File: config.mk
export PLATFORM = asap7
export DESIGN_NAME = knn_host_driver_flat
export DESIGN_NICKNAME = d
export VERILOG_FILES = /design/src/rtl/knn_pkg.sv /design/src/rtl/knn_host_driver_if.sv /design/src/rtl/knn_point_ram.sv /design/src/rtl/knn_host_driver.sv /design/src/flat_wrapper.sv
export SDC_FILE = /design/constraint.sdc
export NUM_CORES = 2
export LEC_CHECK = 0
export BUFFER_PORTS_ARGS = -buffer_cell BUFx2_ASAP7_75t_R
export CAP_MARGIN = 20
export CORE_MARGIN = 3
export CORE_UTILIZATION = 50
export CORNER = TC
export DETAILED_ROUTE_END_ITERATION = 8
export GPL_ROUTABILITY_DRIVEN = 0
export PLACE_DENSITY_LB_ADDON = 0.15
export REMOVE_ABC_BUFFERS = 1
export SETUP_SLACK_MARGIN = 30.0
export SLEW_MARGIN = 20
export SYNTH_ARGS = -nofsm -noshare
export SYNTH_HDL_FRONTEND = slang
export SYNTH_HIERARCHICAL = 1
export SYNTH_MINIMUM_KEEP_SIZE = 0
export SYNTH_SLANG_ARGS = --single-unit
File: constraint.sdc
# times in ps, capacitances in fF
create_clock -name clk -period 370 [get_ports clk]
set_input_delay 74 -clock clk [delete_from_list [all_inputs] [get_ports clk]]
set_output_delay 74 -clock clk [all_outputs]
set_load 5 [all_outputs]
File: src/rtl/knn_pkg.sv
// Shared widths, sizes and the job-sequencer state type for the KNN host driver.
package knn_pkg;
  localparam int unsigned X_W         = 11;
  localparam int unsigned Y_W         = 10;
  localparam int unsigned PT_W        = X_W + Y_W;
  localparam int unsigned ADDR_W      = 7;
  localparam int unsigned DEPTH       = 1 << ADDR_W;
  localparam int unsigned N_TRAIN_DEF = 128;
  localparam int unsigned CNT_W       = 16;

  typedef enum logic [2:0] {
    IDLE,
    WAIT_RDY,
    UPDATE,
    TRAIN,
    QUERY,
    WAIT_RES
  } state_e;
endpackage

File: src/rtl/knn_host_driver_if.sv
// Chip-side point/result bus between the host driver (master) and the KNN chip (slave).
interface knn_host_driver_if;
  import knn_pkg::*;

  logic [X_W-1:0] o_x;
  logic [Y_W-1:0] o_y;
  logic           o_valid;
  logic           o_data_type;
  logic           o_train_points_update;
  logic           i_valid;
  logic           i_group;
  logic           i_busy;

  modport master (
    output o_x, o_y, o_valid, o_data_type, o_train_points_update,
    input  i_valid, i_group, i_busy
  );

  modport slave (
    input  o_x, o_y, o_valid, o_data_type, o_train_points_update,
    output i_valid, i_group, i_busy
  );
endinterface

File: src/rtl/knn_point_ram.sv
// 128x21 training-point buffer: one write port, one registered read port.
module knn_point_ram
  import knn_pkg::*;
(
  input  logic              clk,
  input  logic              we,
  input  logic [ADDR_W-1:0] waddr,
  input  logic [PT_W-1:0]   wdata,
  input  logic [ADDR_W-1:0] raddr,
  output logic [PT_W-1:0]   rdata
);
  logic [PT_W-1:0] mem_q [DEPTH];
  logic [PT_W-1:0] rdata_q;

  // Same-address read and write in one cycle returns the old entry.
  always_ff @(posedge clk) begin
    if (we) mem_q[waddr] <= wdata;
    rdata_q <= mem_q[raddr];
  end

  assign rdata = rdata_q;
endmodule

File: src/rtl/knn_host_driver.sv
// Host-side job sequencer: streams the training buffer and a query to the KNN chip
// and returns the classification result (or a timeout) to the host.
module knn_host_driver
  import knn_pkg::*;
#(
  parameter int unsigned N_TRAIN    = N_TRAIN_DEF,
  parameter int unsigned UPD_CYCLES = 35,
  parameter int unsigned TIMEOUT    = 1023
) (
  input  logic              clk,
  input  logic              rst,
  input  logic              h_wr_en,
  input  logic [ADDR_W-1:0] h_wr_addr,
  input  logic [X_W-1:0]    h_wr_x,
  input  logic [Y_W-1:0]    h_wr_y,
  input  logic [X_W-1:0]    h_q_x,
  input  logic [Y_W-1:0]    h_q_y,
  input  logic              h_start,
  input  logic              h_update,
  knn_host_driver_if.master chip,
  output logic              o_res_valid,
  output logic              o_res_group,
  output logic              o_job_busy,
  output logic              o_timeout
);
  state_e           state_q, state_d;
  logic [CNT_W-1:0] cnt_q, cnt_d;
  logic [X_W-1:0]   qx_q, qx_d, pt_x_q, pt_x_d;
  logic [Y_W-1:0]   qy_q, qy_d, pt_y_q, pt_y_d;
  logic             upd_q, upd_d;
  logic             trn_vld_q, trn_vld_d;
  logic             res_valid_q, res_valid_d;
  logic             res_group_q, res_group_d;
  logic             timeout_q, timeout_d;
  logic [PT_W-1:0]  rd_data;
  logic             qry_vld;

  // The shared counter doubles as the read address, one cycle ahead of the stream.
  knn_point_ram u_ram (
    .clk   (clk),
    .we    (h_wr_en),
    .waddr (h_wr_addr),
    .wdata ({h_wr_x, h_wr_y}),
    .raddr (cnt_q[ADDR_W-1:0]),
    .rdata (rd_data)
  );

  always_comb begin
    state_d     = state_q;
    cnt_d       = cnt_q + 1'b1;
    qx_d        = qx_q;
    qy_d        = qy_q;
    upd_d       = upd_q;
    trn_vld_d   = 1'b0;
    res_valid_d = 1'b0;
    res_group_d = res_group_q;
    timeout_d   = timeout_q;
    case (state_q)
      IDLE: begin
        cnt_d = '0;
        if (h_start) begin
          qx_d      = h_q_x;
          qy_d      = h_q_y;
          upd_d     = h_update;
          timeout_d = 1'b0;
          state_d   = WAIT_RDY;
        end
      end
      WAIT_RDY: begin
        cnt_d = '0;
        if (!chip.i_busy) state_d = upd_q ? UPDATE : TRAIN;
      end
      UPDATE: begin
        if (cnt_q == CNT_W'(UPD_CYCLES - 1)) begin
          cnt_d   = '0;
          state_d = TRAIN;
        end
      end
      TRAIN: begin
        trn_vld_d = (cnt_q < CNT_W'(N_TRAIN));
        if (cnt_q == CNT_W'(N_TRAIN)) begin
          cnt_d   = '0;
          state_d = QUERY;
        end
      end
      QUERY: begin
        cnt_d   = '0;
        state_d = WAIT_RES;
      end
      WAIT_RES: begin
        if (chip.i_valid) begin
          res_valid_d = 1'b1;
          res_group_d = chip.i_group;
          state_d     = IDLE;
        end else if (cnt_q == CNT_W'(TIMEOUT - 1)) begin
          timeout_d = 1'b1;
          state_d   = IDLE;
        end
      end
      default: state_d = IDLE;
    endcase
  end

  // Point outputs: RAM data while streaming, query in QUERY, otherwise hold.
  always_comb begin
    qry_vld = (state_q == QUERY);
    pt_x_d  = pt_x_q;
    pt_y_d  = pt_y_q;
    if (trn_vld_q) begin
      pt_x_d = rd_data[PT_W-1:Y_W];
      pt_y_d = rd_data[Y_W-1:0];
    end else if (qry_vld) begin
      pt_x_d = qx_q;
      pt_y_d = qy_q;
    end
  end

  always_ff @(posedge clk) begin
    if (rst) begin
      state_q     <= IDLE;
      cnt_q       <= '0;
      qx_q        <= '0;
      qy_q        <= '0;
      upd_q       <= 1'b0;
      trn_vld_q   <= 1'b0;
      res_valid_q <= 1'b0;
      res_group_q <= 1'b0;
      timeout_q   <= 1'b0;
      pt_x_q      <= '0;
      pt_y_q      <= '0;
    end else begin
      state_q     <= state_d;
      cnt_q       <= cnt_d;
      qx_q        <= qx_d;
      qy_q        <= qy_d;
      upd_q       <= upd_d;
      trn_vld_q   <= trn_vld_d;
      res_valid_q <= res_valid_d;
      res_group_q <= res_group_d;
      timeout_q   <= timeout_d;
      pt_x_q      <= pt_x_d;
      pt_y_q      <= pt_y_d;
    end
  end

  assign chip.o_x                   = pt_x_d;
  assign chip.o_y                   = pt_y_d;
  assign chip.o_valid               = trn_vld_q | qry_vld;
  assign chip.o_data_type           = qry_vld;
  assign chip.o_train_points_update = (state_q == UPDATE);
  assign o_res_valid                = res_valid_q;
  assign o_res_group                = res_group_q;
  assign o_job_busy                 = (state_q != IDLE);
  assign o_timeout                  = timeout_q;
endmodule

File: src/flat_wrapper.sv
// flat-port wrapper written by rule: the top's interface ports become plain ports
module knn_host_driver_flat import knn_pkg::*;
#(
  parameter int unsigned N_TRAIN    = N_TRAIN_DEF,
  parameter int unsigned UPD_CYCLES = 35,
  parameter int unsigned TIMEOUT    = 1023
)
  (clk, rst, h_wr_en, h_wr_addr, h_wr_x, h_wr_y, h_q_x, h_q_y, h_start, h_update, o_res_valid, o_res_group, o_job_busy, o_timeout, chip_o_x, chip_o_y, chip_o_valid, chip_o_data_type, chip_o_train_points_update, chip_i_valid, chip_i_group, chip_i_busy);
  knn_host_driver_if chip_i ();
  input  logic clk;
  input  logic rst;
  input  logic h_wr_en;
  input  logic [ADDR_W-1:0] h_wr_addr;
  input  logic [X_W-1:0] h_wr_x;
  input  logic [Y_W-1:0] h_wr_y;
  input  logic [X_W-1:0] h_q_x;
  input  logic [Y_W-1:0] h_q_y;
  input  logic h_start;
  input  logic h_update;
  output logic o_res_valid;
  output logic o_res_group;
  output logic o_job_busy;
  output logic o_timeout;
  output wire logic [$bits(chip_i.o_x)-1:0] chip_o_x;
  output wire logic [$bits(chip_i.o_y)-1:0] chip_o_y;
  output wire logic [$bits(chip_i.o_valid)-1:0] chip_o_valid;
  output wire logic [$bits(chip_i.o_data_type)-1:0] chip_o_data_type;
  output wire logic [$bits(chip_i.o_train_points_update)-1:0] chip_o_train_points_update;
  input wire logic [$bits(chip_i.i_valid)-1:0] chip_i_valid;
  input wire logic [$bits(chip_i.i_group)-1:0] chip_i_group;
  input wire logic [$bits(chip_i.i_busy)-1:0] chip_i_busy;
  assign chip_o_x = chip_i.o_x;
  assign chip_o_y = chip_i.o_y;
  assign chip_o_valid = chip_i.o_valid;
  assign chip_o_data_type = chip_i.o_data_type;
  assign chip_o_train_points_update = chip_i.o_train_points_update;
  assign chip_i.i_valid = chip_i_valid;
  assign chip_i.i_group = chip_i_group;
  assign chip_i.i_busy = chip_i_busy;
  knn_host_driver #(.N_TRAIN(N_TRAIN), .UPD_CYCLES(UPD_CYCLES), .TIMEOUT(TIMEOUT)) u_core (.clk(clk), .rst(rst), .h_wr_en(h_wr_en), .h_wr_addr(h_wr_addr), .h_wr_x(h_wr_x), .h_wr_y(h_wr_y), .h_q_x(h_q_x), .h_q_y(h_q_y), .h_start(h_start), .h_update(h_update), .chip(chip_i), .o_res_valid(o_res_valid), .o_res_group(o_res_group), .o_job_busy(o_job_busy), .o_timeout(o_timeout));
endmodule
==> run metrics <==
Initial Util=0.503; RSZ-0062 raised after global routing=yes; Rows=roughly 220; async set-reset flop share out of synthesis=0; Tmin final=~470 ps; # DRC=0; Pre-antenna DRT Iters=5; path type of the worst setup path=register to output port; maximum number of pins on one net before global-route repair=49; #FFs+latches synth=roughly 2.8k; Layout Skew=13.0 ps; WP data required=between 200 and 300 ps; first-pass GRT wire length=around 74 mm; most area-hungry cell type in the Yosys netlist=DFFHQNx1; antenna cells=0; fillcell total=~18k; Core Region=about 3700 um2; status=complete, but fails checks; Startpoint Class=register; hold crit path type=input pin to register; routed len/inst=between 3 and 4 um; most frequent cell after synthesis=AO21x1; grt total ovfl=0; Area growth, synth to finish=9.98%; Final ANT Viol Nets=0; fin crit share=1.26; Hold Fails Final Rpt=0; post-synthesis sequential area ratio=0.438; share of layout cells above drive strength 1=0.253; Slew Viols, Final=0; Die ar.=approximately 4500 um2; Post-Synthesis Cells=between 10k and 15k; max-cap violations=0; Final Util=0.553; Power Density=~14000 nW/um2; Die Y=between 60 and 70 um; synth unique cells=40; number of buffers created by CTS=157; Worst-Skew Late Latency=around 130 ps; worst-margin pin slew=223 ps; NumNets Final=about 15k; Die X=~67 um; Vias=approximately 130k; root buffer cell=BUFx16f; H-tree depth=4; I/O Buffers=84; Synthesis Warnings=34; Worst Path Max Fanout=8; Pleak=2060 nW; top area cells in the synthesized netlist=DFFHQNx1, AO21x1, NOR2x1; Initial DRC Count=3485; Total Wirelength=52.8 mm; number of global-route vias before repair=between 100k and 150k; clk buf depth=4; Final TNS setup=-3386 ps; Mean Syn Cell Area=0.127 um2; max_slew headroom=0.304; Cell Area, Synth=between 1500 and 2000 um2; gr usage total=0.134; Top-Level Pins=85; violated checks=negative setup slack; VDD IR max=6740 uV; Clock Sinks=2775; Via-to-Cell Ratio=between 8 and 9; TritonCTS clock tree=built; top_reg_cell synth=DFFHQNx1; final worst-path setup slack=-95.8 ps; WP data arrival=around 400 ps; DPL Wire Length=around 34 mm; Worst-path clk slew=roughly 16 ps; share of the synthesized area in the top cell type=0.438; final setup vio count=between 40 and 50; achievable clock frequency=about 2100 MHz; Commonest cells post-synth=AO21x1, DFFHQNx1, NOR2x1; crit end category=output port
per-stage QoR:
stage          setup slack (ps)  cell area (um2)  cells  hold WS, ps  power, mW
6_report                  -95.8             2030  15500         23.4       27.7
3_3_place_gp              -79.9             1890  14900         67.4       18.7
3_5_place_dp              -80.4             1890  14900         67.1       18.8
2_1_floorplan            -17381             1740  13100         65.8       16.0
4_1_cts                    -123             2020  15500        0.880       27.5
5_1_grt                    -120             2030  15500         2.92       28.3
critical path, cell delays in order (launching register included):
cell and delay, ps:
DFFHQNx1 53, INVx1 18, AND3x4 33, BUFx12f 20
BUFx12f 24, NAND2x1 11, OA211x2 35, AO21x1 26
BUFx3 26
what timing repair did:
action / in CTS / in global routing
endpoints found under the hold margin: 109 / 0
hold buffers: 94 / 0
setup buffers: 119 / 46
pin swaps: 114 / 94
resized for setup: 418 / 66
endpoints found under the setup margin: 64 / 59
gates cloned: 47 / 9
placed cells by master (no fill, tap or decap), types with 63 or more instances in the layout:
cell type / count
AO21x1: 3097
DFFHQNx1: 2775
NOR2x1: 2692
OA211x2: 1083
NAND2x1: 949
INVx1: 875
BUFx3: 625
AND2x2: 445
BUFx6f: 426
OR2x2: 209
OR4x1: 183
BUFx2: 163
BUFx24: 151
BUFx12f: 151
AOI211x1: 127
OA21x2: 123
OR3x1: 104
BUFx4f: 79
AND3x1: 75
OAI21x1: 63
cell families (layout without fill, tap and decap cells):
| family | after synthesis | in the layout | share of synthesized area |
|---|---|---|---|
| AND/OR/NAND/NOR | 4728 | 4728 | 0.226 |
| AO/OA/AOI/OAI | 4724 | 4724 | 0.256 |
| flip-flops | 2775 | 2775 | 0.438 |
| buffers and inverters | 2317 | 2606 | 0.0789 |
| XOR/XNOR | 6 | 6 | 0.000521 |
report_power, final:
| part | internal [mW] | switching, mW |
|---|---|---|
| clock network | 4.97 | 3.31 |
| registers | 10.9 | 0.965 |
| logic | 4.13 | 3.41 |
layout make-up:
type	count	area [um2]	area share
Clock buffer	249	82.3	0.0405
Sequential cell	2775	809	0.398
Multi-Input combinational cell	9458	895	0.441
Timing Repair Buffer	1432	180	0.0886
Inverter	888	39.7	0.0196
Timing Repair inverter	2	0.379	0.000187
Clock inverter	35	4.96	0.00244
Tap cell	674	19.7	0.00968
path summary, 6_finish.rpt:
check,start,to,slack (ps),cells past startpoint
setup / recovery,u_core/state_q[2]$_SDFFE_PP0P_,chip_o_y[5],-96,8
setup reg to reg,u_core/cnt_q[0]$_SDFF_PP0_,u_core/u_ram/rdata[17]$_DFF_P_,-83,13
hold reg to reg,u_core/u_ram/mem_q[127][0]$_DFFE_PP_,u_core/u_ram/mem_q[127][0]$_DFFE_PP_,68,2
hold / removal,h_wr_x[6],u_core/u_ram/mem_q[108][16]$_DFFE_PP_,23,3
registers in the layout (all words and copies together), names as in the netlist:
name and flops:
u_core/cnt_q 16, u_core/o_res_group 1, u_core/o_res_valid 1, u_core/o_timeout 1
u_core/pt_x_q 11, u_core/pt_y_q 10, u_core/qx_q 11, u_core/qy_q 10
u_core/state_q 3, u_core/trn_vld_q 1, u_core/u_ram/mem_q 2688, u_core/u_ram/rdata 21
u_core/upd_q 1
routing by layer:
layer  vias up  track usage  routed length (um)
M7           -     0.000172                   7
M6           2     0.000206                  10
M5           8       0.0191                1080
M4         566       0.0365                6540
M3        8713        0.275               25300
M2       74000        0.318               19800
M1       48700            -                   -
Power figures use the tool's default switching activity.
